===== src/rtl/multicycle_control_pkg.sv =====
// Shared constants for the multi-cycle RV32I control unit:
// opcodes, ALU/memory codes, PC sources, FSM states and decode bundle.
package multicycle_control_pkg;

  localparam logic [6:0] OPC_LUI    = 7'b0110111;
  localparam logic [6:0] OPC_AUIPC  = 7'b0010111;
  localparam logic [6:0] OPC_JAL    = 7'b1101111;
  localparam logic [6:0] OPC_JALR   = 7'b1100111;
  localparam logic [6:0] OPC_BRANCH = 7'b1100011;
  localparam logic [6:0] OPC_LOAD   = 7'b0000011;
  localparam logic [6:0] OPC_STORE  = 7'b0100011;
  localparam logic [6:0] OPC_OPIMM  = 7'b0010011;
  localparam logic [6:0] OPC_OP     = 7'b0110011;

  localparam logic [4:0] ALU_ADD    = 5'd0;
  localparam logic [4:0] ALU_SUB    = 5'd1;
  localparam logic [4:0] ALU_SLL    = 5'd2;
  localparam logic [4:0] ALU_SLT    = 5'd3;
  localparam logic [4:0] ALU_SLTU   = 5'd4;
  localparam logic [4:0] ALU_XOR    = 5'd5;
  localparam logic [4:0] ALU_SRL    = 5'd6;
  localparam logic [4:0] ALU_SRA    = 5'd7;
  localparam logic [4:0] ALU_OR     = 5'd8;
  localparam logic [4:0] ALU_AND    = 5'd9;
  localparam logic [4:0] ALU_LUI    = 5'd10;
  // M codes follow func3 order so decode is ALU_MUL + func3
  localparam logic [4:0] ALU_MUL    = 5'd11;
  localparam logic [4:0] ALU_MULH   = 5'd12;
  localparam logic [4:0] ALU_MULHSU = 5'd13;
  localparam logic [4:0] ALU_MULHU  = 5'd14;
  localparam logic [4:0] ALU_DIV    = 5'd15;
  localparam logic [4:0] ALU_DIVU   = 5'd16;
  localparam logic [4:0] ALU_REM    = 5'd17;
  localparam logic [4:0] ALU_REMU   = 5'd18;

  localparam logic [2:0] MEMREAD_NONE = 3'd0;
  localparam logic [2:0] MEMREAD_LB   = 3'd1;
  localparam logic [2:0] MEMREAD_LH   = 3'd2;
  localparam logic [2:0] MEMREAD_LW   = 3'd3;
  localparam logic [2:0] MEMREAD_LBU  = 3'd4;
  localparam logic [2:0] MEMREAD_LHU  = 3'd5;

  localparam logic [1:0] MEMWRITE_NONE = 2'd0;
  localparam logic [1:0] MEMWRITE_SB   = 2'd1;
  localparam logic [1:0] MEMWRITE_SH   = 2'd2;
  localparam logic [1:0] MEMWRITE_SW   = 2'd3;

  localparam logic [1:0] PC_SRC_PC4 = 2'b00;
  localparam logic [1:0] PC_SRC_IMM = 2'b01;
  localparam logic [1:0] PC_SRC_REG = 2'b10;

  typedef enum logic [2:0] {
    S_FETCH  = 3'd0,
    S_DECODE = 3'd1,
    S_EXEC   = 3'd2,
    S_MEM    = 3'd3,
    S_WB     = 3'd4,
    S_TRAP   = 3'd5
  } state_t;

  typedef enum logic [2:0] {
    K_ALU, K_LOAD, K_STORE, K_BRANCH, K_JAL, K_JALR
  } kind_t;

  typedef struct packed {
    kind_t      kind;
    logic [4:0] aluop;
    logic       src1;
    logic       src2;
    logic [2:0] memread;
    logic [1:0] memwrite;
    logic       illegal;
  } ctrl_t;

  function automatic logic [4:0] alu_base(
    input logic [2:0] f3,
    input logic       alt
  );
    logic [4:0] r;
    r = ALU_ADD;
    case (f3)
      3'b000:  r = alt ? ALU_SUB : ALU_ADD;
      3'b001:  r = ALU_SLL;
      3'b010:  r = ALU_SLT;
      3'b011:  r = ALU_SLTU;
      3'b100:  r = ALU_XOR;
      3'b101:  r = alt ? ALU_SRA : ALU_SRL;
      3'b110:  r = ALU_OR;
      default: r = ALU_AND;
    endcase
    return r;
  endfunction

endpackage


===== src/rtl/multicycle_control_decode.sv =====
// Combinational opcode/func decode into control fields plus
// an illegal flag; registered by the sequencer in DECODE.
module insn_decode
  import multicycle_control_pkg::*;
#(
  parameter bit SUPPORT_M = 1'b0
) (
  input  logic [31:0] instr,
  output ctrl_t       ctrl
);

  logic [6:0] op;
  logic [2:0] f3;
  logic [6:0] f7;
  logic       unused_bits;

  assign op = instr[6:0];
  assign f3 = instr[14:12];
  assign f7 = instr[31:25];
  assign unused_bits = ^{instr[24:15], instr[11:7]};

  always_comb begin
    ctrl.kind     = K_ALU;
    ctrl.aluop    = ALU_ADD;
    ctrl.src1     = 1'b0;
    ctrl.src2     = 1'b0;
    ctrl.memread  = MEMREAD_NONE;
    ctrl.memwrite = MEMWRITE_NONE;
    ctrl.illegal  = 1'b0;
    unique case (1'b1)
      op == OPC_LUI: begin
        ctrl.aluop = ALU_LUI;
        ctrl.src2  = 1'b1;
      end
      op == OPC_AUIPC: begin
        ctrl.src1 = 1'b1;
        ctrl.src2 = 1'b1;
      end
      op == OPC_JAL: begin
        ctrl.kind = K_JAL;
        ctrl.src1 = 1'b1;
        ctrl.src2 = 1'b1;
      end
      op == OPC_JALR: begin
        ctrl.kind    = K_JALR;
        ctrl.src2    = 1'b1;
        ctrl.illegal = (f3 != 3'b000);
      end
      op == OPC_BRANCH: begin
        ctrl.kind = K_BRANCH;
        case (f3)
          3'b000, 3'b001: ctrl.aluop = ALU_SUB;
          3'b100, 3'b101: ctrl.aluop = ALU_SLT;
          3'b110, 3'b111: ctrl.aluop = ALU_SLTU;
          default:        ctrl.illegal = 1'b1;
        endcase
      end
      op == OPC_LOAD: begin
        ctrl.kind = K_LOAD;
        ctrl.src2 = 1'b1;
        case (f3)
          3'b000:  ctrl.memread = MEMREAD_LB;
          3'b001:  ctrl.memread = MEMREAD_LH;
          3'b010:  ctrl.memread = MEMREAD_LW;
          3'b100:  ctrl.memread = MEMREAD_LBU;
          3'b101:  ctrl.memread = MEMREAD_LHU;
          default: ctrl.illegal = 1'b1;
        endcase
      end
      op == OPC_STORE: begin
        ctrl.kind = K_STORE;
        ctrl.src2 = 1'b1;
        case (f3)
          3'b000:  ctrl.memwrite = MEMWRITE_SB;
          3'b001:  ctrl.memwrite = MEMWRITE_SH;
          3'b010:  ctrl.memwrite = MEMWRITE_SW;
          default: ctrl.illegal = 1'b1;
        endcase
      end
      op == OPC_OPIMM: begin
        ctrl.src2  = 1'b1;
        ctrl.aluop = alu_base(f3, (f3 == 3'b101) && f7[5]);
      end
      op == OPC_OP: begin
        if (f7 == 7'b0000000)
          ctrl.aluop = alu_base(f3, 1'b0);
        else if (f7 == 7'b0100000 &&
                 (f3 == 3'b000 || f3 == 3'b101))
          ctrl.aluop = alu_base(f3, 1'b1);
        else if (SUPPORT_M && f7 == 7'b0000001)
          ctrl.aluop = ALU_MUL + {2'b00, f3};
        else
          ctrl.illegal = 1'b1;
      end
      default: ctrl.illegal = 1'b1;
    endcase
  end

endmodule


===== src/rtl/multicycle_control.sv =====
// FETCH/DECODE/EXEC/MEM/WB sequencer for the multi-cycle RV32I
// core with variable-latency memory handshakes and optional timeout.
module multicycle_control
  import multicycle_control_pkg::*;
#(
  parameter int ALUOP_W     = 5,
  parameter bit SUPPORT_M   = 1'b0,
  parameter int MEM_TIMEOUT = 0,
  parameter int TO_W        = 8
) (
  input  logic               clk,
  input  logic               rst_n,
  input  logic [31:0]        instr,
  input  logic               branch_taken,
  output logic               imem_req,
  input  logic               imem_ready,
  output logic               dmem_req,
  input  logic               dmem_ready,
  output logic               ir_write,
  output logic               pc_write,
  output logic [1:0]         pc_src,
  output logic               Alusrc1,
  output logic               Alusrc2,
  output logic [ALUOP_W-1:0] Aluop,
  output logic [2:0]         MemRead,
  output logic [1:0]         MemWrite,
  output logic               MemtoReg,
  output logic               Add4,
  output logic               RegWrite,
  output logic               illegal,
  output logic               bus_err,
  output logic [2:0]         state_o
);

  localparam logic [TO_W-1:0] TO_LIM = TO_W'(MEM_TIMEOUT - 1);

  state_t          state, state_n;
  ctrl_t           dec, q;
  logic [TO_W-1:0] cnt;
  logic [4:0]      aluop_i;
  logic            waiting;
  logic            to_hit;
  logic            unused_q;

  insn_decode #(.SUPPORT_M(SUPPORT_M)) u_dec (
    .instr (instr),
    .ctrl  (dec)
  );

  assign waiting = (state == S_FETCH && !imem_ready) ||
                   (state == S_MEM && !dmem_ready);
  // limit is hit in the wait cycle that would make the count MEM_TIMEOUT
  assign to_hit   = (MEM_TIMEOUT != 0) && (cnt == TO_LIM);
  assign state_o  = state;
  assign Aluop    = ALUOP_W'(aluop_i);
  assign unused_q = q.illegal;

  always_comb begin
    state_n  = state;
    imem_req = 1'b0;
    dmem_req = 1'b0;
    ir_write = 1'b0;
    pc_write = 1'b0;
    pc_src   = PC_SRC_PC4;
    Alusrc1  = 1'b0;
    Alusrc2  = 1'b0;
    aluop_i  = ALU_ADD;
    MemRead  = MEMREAD_NONE;
    MemWrite = MEMWRITE_NONE;
    MemtoReg = 1'b0;
    Add4     = 1'b0;
    RegWrite = 1'b0;
    if (state == S_EXEC || state == S_MEM || state == S_WB) begin
      Alusrc1 = q.src1;
      Alusrc2 = q.src2;
      aluop_i = q.aluop;
    end
    unique case (state)
      S_FETCH: begin
        imem_req = 1'b1;
        if (imem_ready) begin
          ir_write = 1'b1;
          state_n  = S_DECODE;
        end else if (to_hit) begin
          state_n = S_TRAP;
        end
      end
      S_DECODE: state_n = dec.illegal ? S_TRAP : S_EXEC;
      S_EXEC: begin
        unique case (q.kind)
          K_BRANCH: begin
            pc_write = branch_taken;
            pc_src   = PC_SRC_IMM;
            state_n  = S_FETCH;
          end
          K_LOAD, K_STORE: state_n = S_MEM;
          default:         state_n = S_WB;
        endcase
      end
      S_MEM: begin
        dmem_req = 1'b1;
        MemRead  = q.memread;
        MemWrite = q.memwrite;
        if (dmem_ready) begin
          if (q.kind == K_LOAD) begin
            state_n = S_WB;
          end else begin
            pc_write = 1'b1;
            state_n  = S_FETCH;
          end
        end else if (to_hit) begin
          state_n = S_TRAP;
        end
      end
      S_WB: begin
        RegWrite = 1'b1;
        pc_write = 1'b1;
        state_n  = S_FETCH;
        unique case (q.kind)
          K_JAL: begin
            pc_src = PC_SRC_IMM;
            Add4   = 1'b1;
          end
          K_JALR: begin
            pc_src = PC_SRC_REG;
            Add4   = 1'b1;
          end
          K_LOAD:  MemtoReg = 1'b1;
          default: pc_src = PC_SRC_PC4;
        endcase
      end
      S_TRAP:  state_n = S_TRAP;
      default: state_n = S_FETCH;
    endcase
  end

  always_ff @(posedge clk) begin
    if (!rst_n) begin
      state   <= S_FETCH;
      q       <= '0;
      cnt     <= '0;
      illegal <= 1'b0;
      bus_err <= 1'b0;
    end else begin
      state <= state_n;
      if (state == S_DECODE) begin
        q <= dec;
        if (dec.illegal) illegal <= 1'b1;
      end
      if (state_n != state) cnt <= '0;
      else                  cnt <= cnt + TO_W'(waiting);
      if (waiting && to_hit) bus_err <= 1'b1;
    end
  end

endmodule


===== config.mk =====
export PLATFORM = ihp-sg13g2
export DESIGN_NAME = multicycle_control
export DESIGN_NICKNAME = d
export VERILOG_FILES = /design/src/rtl/multicycle_control_pkg.sv /design/src/rtl/multicycle_control_decode.sv /design/src/rtl/multicycle_control.sv
export SDC_FILE = /design/constraint.sdc
export NUM_CORES = 1
export LEC_CHECK = 0
export BUFFER_PORTS_ARGS = -buffer_cell sg13g2_buf_4
export CAP_MARGIN = 15
export CELL_PAD_IN_SITES_DETAIL_PLACEMENT = 1
export CELL_PAD_IN_SITES_GLOBAL_PLACEMENT = 2
export CORE_MARGIN = 24
export CORE_UTILIZATION = 30
export CTS_BUF_LIST = sg13g2_buf_16
export CTS_CLUSTER_DIAMETER = 100
export DETAILED_ROUTE_END_ITERATION = 12
export PLACE_DENSITY = 0.79
export SYNTH_ARGS = -nofsm -noshare
export SYNTH_HDL_FRONTEND = slang
export SYNTH_SLANG_ARGS = --single-unit

===== constraint.sdc =====
create_clock -name clk -period 1.55 [get_ports clk]
set_clock_uncertainty 0.2 [all_clocks]
set_input_delay 0.0775 -clock clk [delete_from_list [all_inputs] [get_ports clk]]
set_output_delay 0.0775 -clock clk [all_outputs]
set_load 0.005 [all_outputs]

==> flow_summary.toml, run 1 <==
[layout]
syn2layout_area_growth_pct = 36.43
fillCellCount = 675
multi_input_area_um2 = 1671
n_antenna_cell = 0
drive_above_1_share_pct = 19.13
seqCellArea_um2 = 881.8
nets = 335

[yosys]
synthMuxAreaShare_pct = 0.6461
synth_cell_types = 36
syn_inst = 219
synth_comb_area_leader = "simple AND/OR/NAND/NOR gates"
syn-cell-area_um2 = 2809
synthSimpleGateAreaFrac_pct = 37.47
ys_warn_count = 1
synth_compound_area_share_pct = 19.82
avgSynthCellArea_um2 = 12.83
yosysSeqAreaShare_pct = 31.40
synth_seq_cells = 18
synth_xor_area_share_pct = 1.551
synth_top_area_cell = "dfrbpq_1"
synthFlopType = "dfrbpq_1"
ys_top_cells_by_area = "dfrbpq_1 (31%), and2_1 (6.8%), o21ai_1 (6.8%)"
synth_top_area_share_pct = 31.40

[worst_setup_path]
max_stage_delay_ns = 0.22
crit_fanout = 7
crit_path_start_kind = "flip-flop"
cp_data_required_time_ns = 1.27
worstPathCellList = "buf_1 -> nand3b_1 -> nand2_1 -> and2_1 -> buf_4"
critPathBufInv = 2
cp_top_family = "simple AND/OR/NAND/NOR gates"
endpoint_kind = "primary output"
crit_arrival_ns = 1.10
critPathKind = "flip-flop to primary output"
slowest_stage = "nand3b_1"

[timing]
finalHoldViolCount = 0
fin_crit_sh_pct = 88.70
holdWs_ns = 0.01767
worstMarginPinSlew_ns = 0.2549
finalMaxSlewViolations = 0
drv_fanout = 0
final.setup.tns_ns = 0
period_minus_slack_ns = 1.375
max_freq_mhz = 727.4
slew_headroom_pct = 89.84
rsz0062_at_grt = "no"
setup_viol = 0

[clocking]
cts_tree = "done"
cts-root-buf = "buf_16"
cts_buffers = 5
cts-htree-levels = 2
clk_latency_ns = 0.13
clock_sinks = 18
clk_pin_slew_ns = 0.02
clock_path_buffers = 2

[route]
routed-via-count = 1660
wl_metal4_um = 14
metal2_length_um = 3786
routed_wl_um = 7251
drt-initial-drc-count = 109
drt_first_pass_iters = 4
drtAntennaViolNets = 0
vias_per_cell = 5.570
post_drt_wl_per_cell_um = 24.33
wl_metal3_um = 3450
post-route-drc-count = 0

[hold_path]
hp-class = "input port to flip-flop"

[floorplanning]
die_y_um = 144.8
ios = 63
fp.dieArea_um2 = 20960
start_util_pct = 32.09
taps = 0
core_area_um2 = 8753
rows = 24
die_x_um = 144.8

[power]
worst_ir_drop_vdd_mv = 3.599
p_leak_nw = 298.6
power_density_nw_per_um2 = 452.0
clockPowerShare_pct = 36.7
p_comb_share_pct = 21.6
internal_power_mw = 1.344
switching_share_pct = 22.36
p_switching_uw = 387.2
p_seq_share_pct = 41.6

[grt]
grt_pass1_wl_um = 11730
antenna_found_initial = 0
grt_pass1_vias = 1908
grt_usage_pct = 4.830
grt_max_degree = 9
overflow = 0

[place]
port_buffers = 45
gp_congestion = 0.5047
dp_hpwl_um = 5997

[run_status]
status = "complete, no violations"

[run]
cap_violations = 0
[cell usage after synthesis, drive strengths merged (7+ instances only)]
library cell	count
and2	21
nand2b	7
nor4	7
a21oi	19
o21ai	21
inv	9
nor3	10
nor2	24
a22oi	9
dfrbpq	18
buf	15
nand2	18
[metrics by stage]
stage / power [mW] / instance area (µm²) / worst slack, ns / utilization (%) / cells
2_1_floorplan: 0.9396 / 2939 / 0.3721 / - / 237
3_3_place_gp: 1.100 / 3578 / 0.1419 / 40.88 / 290
3_5_place_dp: 1.103 / 3578 / 0.1526 / 40.88 / 290
4_1_cts: 1.749 / 3832 / 0.1369 / 43.78 / 298
5_1_grt: 1.817 / 3832 / 0.02835 / 43.78 / 298
6_report: 1.732 / 3832 / 0.1752 / 43.78 / 298
[state kept, by name, summed over array words and instances, names as in the netlist]
register,flops
q,14
state_o,3
illegal,1
[per-layer routing]
layer | track usage (%) | share of wire [%] | vias up
Metal1 | - | - | 919
Metal4 | 0 | 0.19 | 0
Metal3 | 8.223 | 48 | 9
Metal2 | 11.43 | 52 | 732
Metal5 | 0 | 0 | -
[layout by cell type (no fill, tap or decap), drive strengths merged, types with 10 or more instances in the layout]
master,instances
nor2,24
nor3,10
dfrbpq,18
tiehi,18
nand2,18
o21ai,21
a21oi,19
inv,11
buf,73
and2,21
[logic make-up (layout without fill, tap and decap cells)]
family,after synthesis,after routing
mux,1,1
other cells,2,20
compound gates,56,56
xor+xnor,3,3
buf+inv,24,85
simple gates,115,115
flops,18,18
[area by class of cell]
type                            instances  share of cell area, %
Inverter                                9                  1.326
Sequential cell                        18                  23.01
Tie cell                               20                  3.788
Clock inverter                          2                 0.2841
Multi-Input combinational cell        175                  43.61
Timing Repair Buffer                   69                  22.06
Clock buffer                            5                  5.919
[tightest hold or removal path: stages]
cell and delay [ns]:
buf_4 0.06, o21ai_1 0.13, a221oi_1 0.04
[path summary, 6_finish.rpt]
kind / start / to / slack [ns] / cells after the start
worst max-delay path: state_o[0] / Aluop[2] / 0.18 / 5
worst min-delay path: imem_ready / state_o[0] / 0.02 / 3
worst max register to register: state_o[1] / state_o[2] / 0.28 / 6
worst min register to register: illegal / illegal / 0.09 / 2
[power by group through the flow]
stage	Combinational [mW]	Clock, mW	Sequential [mW]
floorplan	0.225	0	0.715
global placement	0.375	0	0.725
detailed placement	0.378	0	0.725
CTS	0.381	0.646	0.721
global route	0.424	0.667	0.726
finish	0.375	0.636	0.721
[timing repair]
item                                   in CTS  in global routing
resized for setup                           0                  0
endpoints found under the hold margin       5                  0
hold buffers                                1                  0
setup buffers                               0                  0
Note: power is estimated with default switching activity, not from simulation.
==> run 2, diff against run 1 <==
ABC_CLOCK_PERIOD_IN_PS = 1550   (was default)
SETUP_SLACK_MARGIN = 0.3   (was default)
==> run 2 against run 1 <==
  * Worst setup slack improved by 0.12 ns
  * Hold slack gained 0.0050 ns
  * Sequential cell count is the same
  * Routed wire length grew 4.1%
  * Global-route usage up 0.051 points
  * Utilization increased by 2.3 points
  * Non-clock buffer count grew 11
  * Sequential power up 1%
  * Cell count rose by 3.7%
  * Combinational power is 17% higher
  * Largest cell class unchanged
==> flow_summary.toml, run 2 (synthesis results as in run 1) <==
[run_status]
status = "complete, no violations"

[floorplanning]
taps = 0
die_y_um = 144.8
fp.dieArea_um2 = 20960
start_util_pct = 32.09
rows = 24
ios = 63
die_x_um = 144.8
core_area_um2 = 8753

[grt]
grt_max_degree = 9
grt_pass1_vias = 1915
grt_pass1_wl_um = 11830
grt_usage_pct = 4.881
overflow = 0
antenna_found_initial = 0

[run]
cap_violations = 0

[layout]
syn2layout_area_growth_pct = 43.67
final_cell_mix = "buf_4 (47), buf_1 (24), nor2_1 (22)"
n_antenna_cell = 0
nets = 346
layout_commonest_cell = "buf_4"
top_register = "q"
final_util_pct = 46.10
largest_reg_flops = 14
finish.instance_area_um2 = 4035
drive_above_1_share_pct = 25.57

[route]
routed_wl_um = 7550
vias_per_cell = 5.625
drt-initial-drc-count = 126
post-route-drc-count = 0
drtAntennaViolNets = 0
routed-via-count = 1738
post_drt_wl_per_cell_um = 24.43
drt_first_pass_iters = 4

[timing]
final.setup.tns_ns = 0
drv_fanout = 0
fin_crit_sh_pct = 80.90
period_minus_slack_ns = 1.254
setup_viol = 0
slew_headroom_pct = 91.06
finalHoldViolCount = 0
rsz0062_at_grt = "yes"
max_freq_mhz = 797.5
holdWs_ns = 0.02268
finalMaxSlewViolations = 0
worstMarginPinSlew_ns = 0.2240

[power]
total_power_mw = 1.804
power_density_nw_per_um2 = 447.0
p_leak_nw = 289.8
worst_ir_drop_vdd_mv = 5.578

[clocking]
clock_path_buffers = 2
cts-htree-levels = 2
cts-root-buf = "buf_16"
clk_pin_slew_ns = 0.02
cts_tree = "done"
clock_sinks = 18
cts_buffers = 5
clk_latency_ns = 0.13

[worst_setup_path]
crit_arrival_ns = 1.05
cp_data_required_time_ns = 1.35
crit_path_start_kind = "flip-flop"
endpoint_kind = "flip-flop"
crit_fanout = 5
critPathKind = "flip-flop to flip-flop"

[place]
port_buffers = 45
dp_hpwl_um = 5997
placedInstanceArea_um2 = 3578
gp_congestion = 0.5047

[hold_path]
hp-class = "input port to flip-flop"
-- run 2: power by group --
group          switching [mW]  internal, mW
Combinational           0.215         0.223
Clock                   0.164         0.473
Sequential             0.0305         0.698
Total                   0.410          1.39
-- run 2: worst paths after layout --
path | startpoint | to | slack, ns | depth (start not counted)
min reg2reg | q[5] | q[5] | 0.09 | 2
max | state_o[0] | state_o[0] | 0.30 | 6
max reg2reg | state_o[0] | state_o[0] | 0.30 | 6
min | imem_ready | state_o[0] | 0.02 | 3
-- run 2: worst max-delay path, cell delays in order, from the launching register on --
cell	delay, ns
dfrbpq_2	0.20
buf_8	0.08
buf_1	0.09
nand2b_2	0.13
nor3_1	0.13
a21oi_1	0.14
a221oi_1	0.15
-- run 2: what timing repair did --
action                                  in CTS  in global routing
setup buffers                                3                  8
endpoints found under the setup margin      22                 30
gates resized for setup                     12                 18
pin swaps                                    1                  8
endpoints found under the hold margin        5                  0
hold buffers                                 1                  0
-- run 2: per-stage QoR --
stage	setup slack, ns	instances
finish	0.2960	309
global route	0.2181	309
global placement	0.1419	290
floorplan	0.3721	237
detailed placement	0.1526	290
CTS	0.2897	301
-- run 2: area by class of cell --
type / count / area (µm²)
Inverter: 9 / 58.06
Clock buffer: 5 / 226.8
Tie cell: 20 / 145.2
Multi-Input combinational cell: 175 / 1702
Fill cell: 665 / 4717
Clock inverter: 2 / 10.89
Sequential cell: 18 / 889.1
Timing Repair Buffer: 80 / 1003
-- run 2: per-layer routing --
layer / vias to the layer above / global-route usage (%) / routed length [µm]
Metal1: 937 / - / -
Metal2: 782 / 11.75 / 3946
Metal5: - / 0 / 0
Metal4: 0 / 0 / 94
Metal3: 19 / 8.158 / 3509
==> run 3, diff against run 2 <==
ABC_AREA = 1   (was default)
ABC_CLOCK_PERIOD_IN_PS = 1100   (was 1550)
CORE_UTILIZATION = 26   (was 30)
PLACE_DENSITY = 0.74   (was 0.79)
clock period = 1.1 ns   (was 1.55 ns; I/O delays follow)
==> run 3 against run 2 <==
  * The flow now finishes with violations (hold timing, setup timing)
  * Sequential power is 76% higher
  * Total power up 120%
  * Hold slack worse by 0.12 ns
  * Count of clock-buffer cells in the layout did not move
  * Synthesized cell count up 1.8%
  * Area after synthesis decreased by 4.6%
  * Cell count up 14%
  * Sequential share of layout area shrank 2.8 points
  * Routed wire length fell by 1.6%
  * Critical path type is now flip-flop to primary output
==> flow_summary.toml, run 3 <==
[floorplanning]
taps = 0
fp.dieArea_um2 = 22360
core_area_um2 = 9954
start_util_pct = 26.92
rows = 26
die_x_um = 149.5
die_y_um = 149.5
ios = 63

[power]
p_comb_share_pct = 44.4
switching_share_pct = 26.50
worst_ir_drop_vdd_mv = 9.029
power_density_nw_per_um2 = 842.9
p_seq_share_pct = 32.7
p_leak_nw = 335.1
p_switching_mw = 1.033
internal_power_mw = 2.864
clockPowerShare_pct = 22.8

[clocking]
cts_buffers = 5
clk_pin_slew_ns = 0.02
clock_path_buffers = 2
clk_latency_ns = 0.13
clock_sinks = 18
cts-root-buf = "buf_16"
cts-htree-levels = 2
cts_tree = "done"

[layout]
syn2layout_area_growth_pct = 72.51
fin_cells = 352
multi_input_area_um2 = 1671
layout_commonest_cell = "buf_1"
largest_reg_flops = 14
n_antenna_cell = 0
drive_above_1_share_pct = 40.06
seqCellArea_um2 = 887.2
fillCellCount = 755
final_cell_mix = "buf_1 (47), buf_4 (38), nor2_1 (24)"
nets = 389
top_register = "q"
finish.instance_area_um2 = 4623

[timing]
fin_crit_sh_pct = 107.6
finalMaxSlewViolations = 0
setup_slack_ns = -0.08408
period_minus_slack_ns = 1.184
max_freq_mhz = 844.5
worstMarginPinSlew_ns = 0.2217
holdWs_ns = -0.09626
setup_viol = 26
drv_fanout = 0
rsz0062_at_grt = "yes"
finalHoldViolCount = 7
slew_headroom_pct = 91.16

[yosys]
synth_cell_types = 27
syn-cell-area_um2 = 2680
syn_inst = 223
synth_top_area_cell = "dfrbpq_1"
ys_top_cells_by_area = "dfrbpq_1 (33%), nor2_1 (7.0%), nand2_1 (6.8%)"
ys_warn_count = 1
synthFlopType = "dfrbpq_1"
yosys-top-cells-count = "nor2_1 (26), nand2_1 (25), inv_1 (24)"
yosysSeqAreaShare_pct = 32.91
synth_seq_cells = 18
avgSynthCellArea_um2 = 12.02
synth_top_area_share_pct = 32.91
yosysMostFrequentCell = "nor2_1"

[grt]
overflow = 0
grt_usage_pct = 4.701
grt_pass1_wl_um = 11700
antenna_found_initial = 0
grt_pass1_vias = 1929
grt_max_degree = 9

[hold_path]
whs_path_depth = 3
worstHoldStart = "rst_n"
hp-class = "input port to flip-flop"

[place]
gp_congestion = 0.5095
dp_hpwl_um = 6196
placedInstanceArea_um2 = 3792
dpl.cell_count = 326
port_buffers = 45

[route]
post-route-drc-count = 0
vias_per_cell = 4.884
post_drt_wl_per_cell_um = 21.11
drt-initial-drc-count = 41
metal2_length_um = 3990
wl_metal3_um = 3419
routed_wl_um = 7432
drt_first_pass_iters = 4
drtAntennaViolNets = 0
routed-via-count = 1719
wl_metal4_um = 22

[worst_setup_path]
crit_path_start_kind = "flip-flop"
endpoint = "pc_src[0]"
crit_fanout = 3
crit_path_start = "state_o[1]"
crit_arrival_ns = 0.93
reg2reg_to = "state_o[2]"
endpoint_kind = "primary output"
worstRegToRegCells = 8
critPathKind = "flip-flop to primary output"
regToRegStartpoint = "state_o[1]"
cp_data_required_time_ns = 0.84
r2r_slack_ns = -0.06

[run_status]
violations = "hold timing, setup timing"
status = "finished with violations"

[run]
cap_violations = 0
==> run 3: power by group through the flow <==
stage / Clock (mW) / Combinational [mW] / Sequential (mW)
after floorplan: 0 / 0.671 / 1.27
after global placement: 0 / 1.15 / 1.27
after detailed placement: 0 / 1.16 / 1.27
after CTS: 0.905 / 1.58 / 1.28
after global routing: 0.941 / 1.89 / 1.30
final: 0.890 / 1.73 / 1.28
==> run 3: repair_timing <==
| item | 4_1_cts | 5_1_grt |
|---|---|---|
| setup endpoints to repair | 41 | 41 |
| gates resized for setup | 42 | 25 |
| pin swaps | 14 | 18 |
| endpoints found under the hold margin | 7 | 7 |
| setup buffers | 13 | 6 |
==> run 3: cell type report <==
type	count	share of cell area, %
Multi-Input combinational cell	166	36.15
Clock inverter	2	0.2355
Inverter	32	4.827
Tie cell	20	3.140
Clock buffer	5	4.906
Timing Repair Buffer	109	31.55
Sequential cell	18	19.19
==> run 3: how the worst min path moves through the flow <==
| stage | slack [ns] | endpoint |
|---|---|---|
| after floorplan | -0.04 | state_o[0] |
| after global placement | 0.04 | q[14] |
| after detailed placement | 0.04 | q[14] |
| after CTS | -0.10 | state_o[2] |
| after global routing | -0.09 | state_o[2] |
| final | -0.1 | q[1] |
==> run 3: cell families after synthesis <==
group	count (synthesis)	share of synthesized area, %
other cells	2	0.5417
flops	18	32.91
simple gates	130	44.01
compound gates	36	13.54
buf+inv	37	9.005
==> run 3: through the flow <==
stage	setup TNS, ns	utilization [%]	setup slack (ns)	power, mW
floorplan	0	-	0.004598	1.937
global placement	-0.5979	38.10	-0.08232	2.414
detailed placement	-0.7871	38.10	-0.09852	2.429
CTS	-0.8789	44.39	-0.09510	3.766
global route	-2.857	46.45	-0.1573	4.136
finish	-0.8777	46.45	-0.08408	3.897
==> run 3: worst max-delay path, cell delays in order, from the launching register on <==
cell      delay, ns
dfrbpq_2       0.20
inv_2          0.04
nor3_2         0.09
buf_2          0.10
nand4_1        0.11
buf_1          0.10
o21ai_1        0.04
buf_4          0.12
==> run 3: per-layer routing <==
layer	part of all wire [%]	track usage, %	vias up
Metal5	0	0	-
Metal4	0.30	0	0
Metal3	46	7.822	6
Metal2	54	11.37	741
Metal1	-	-	972
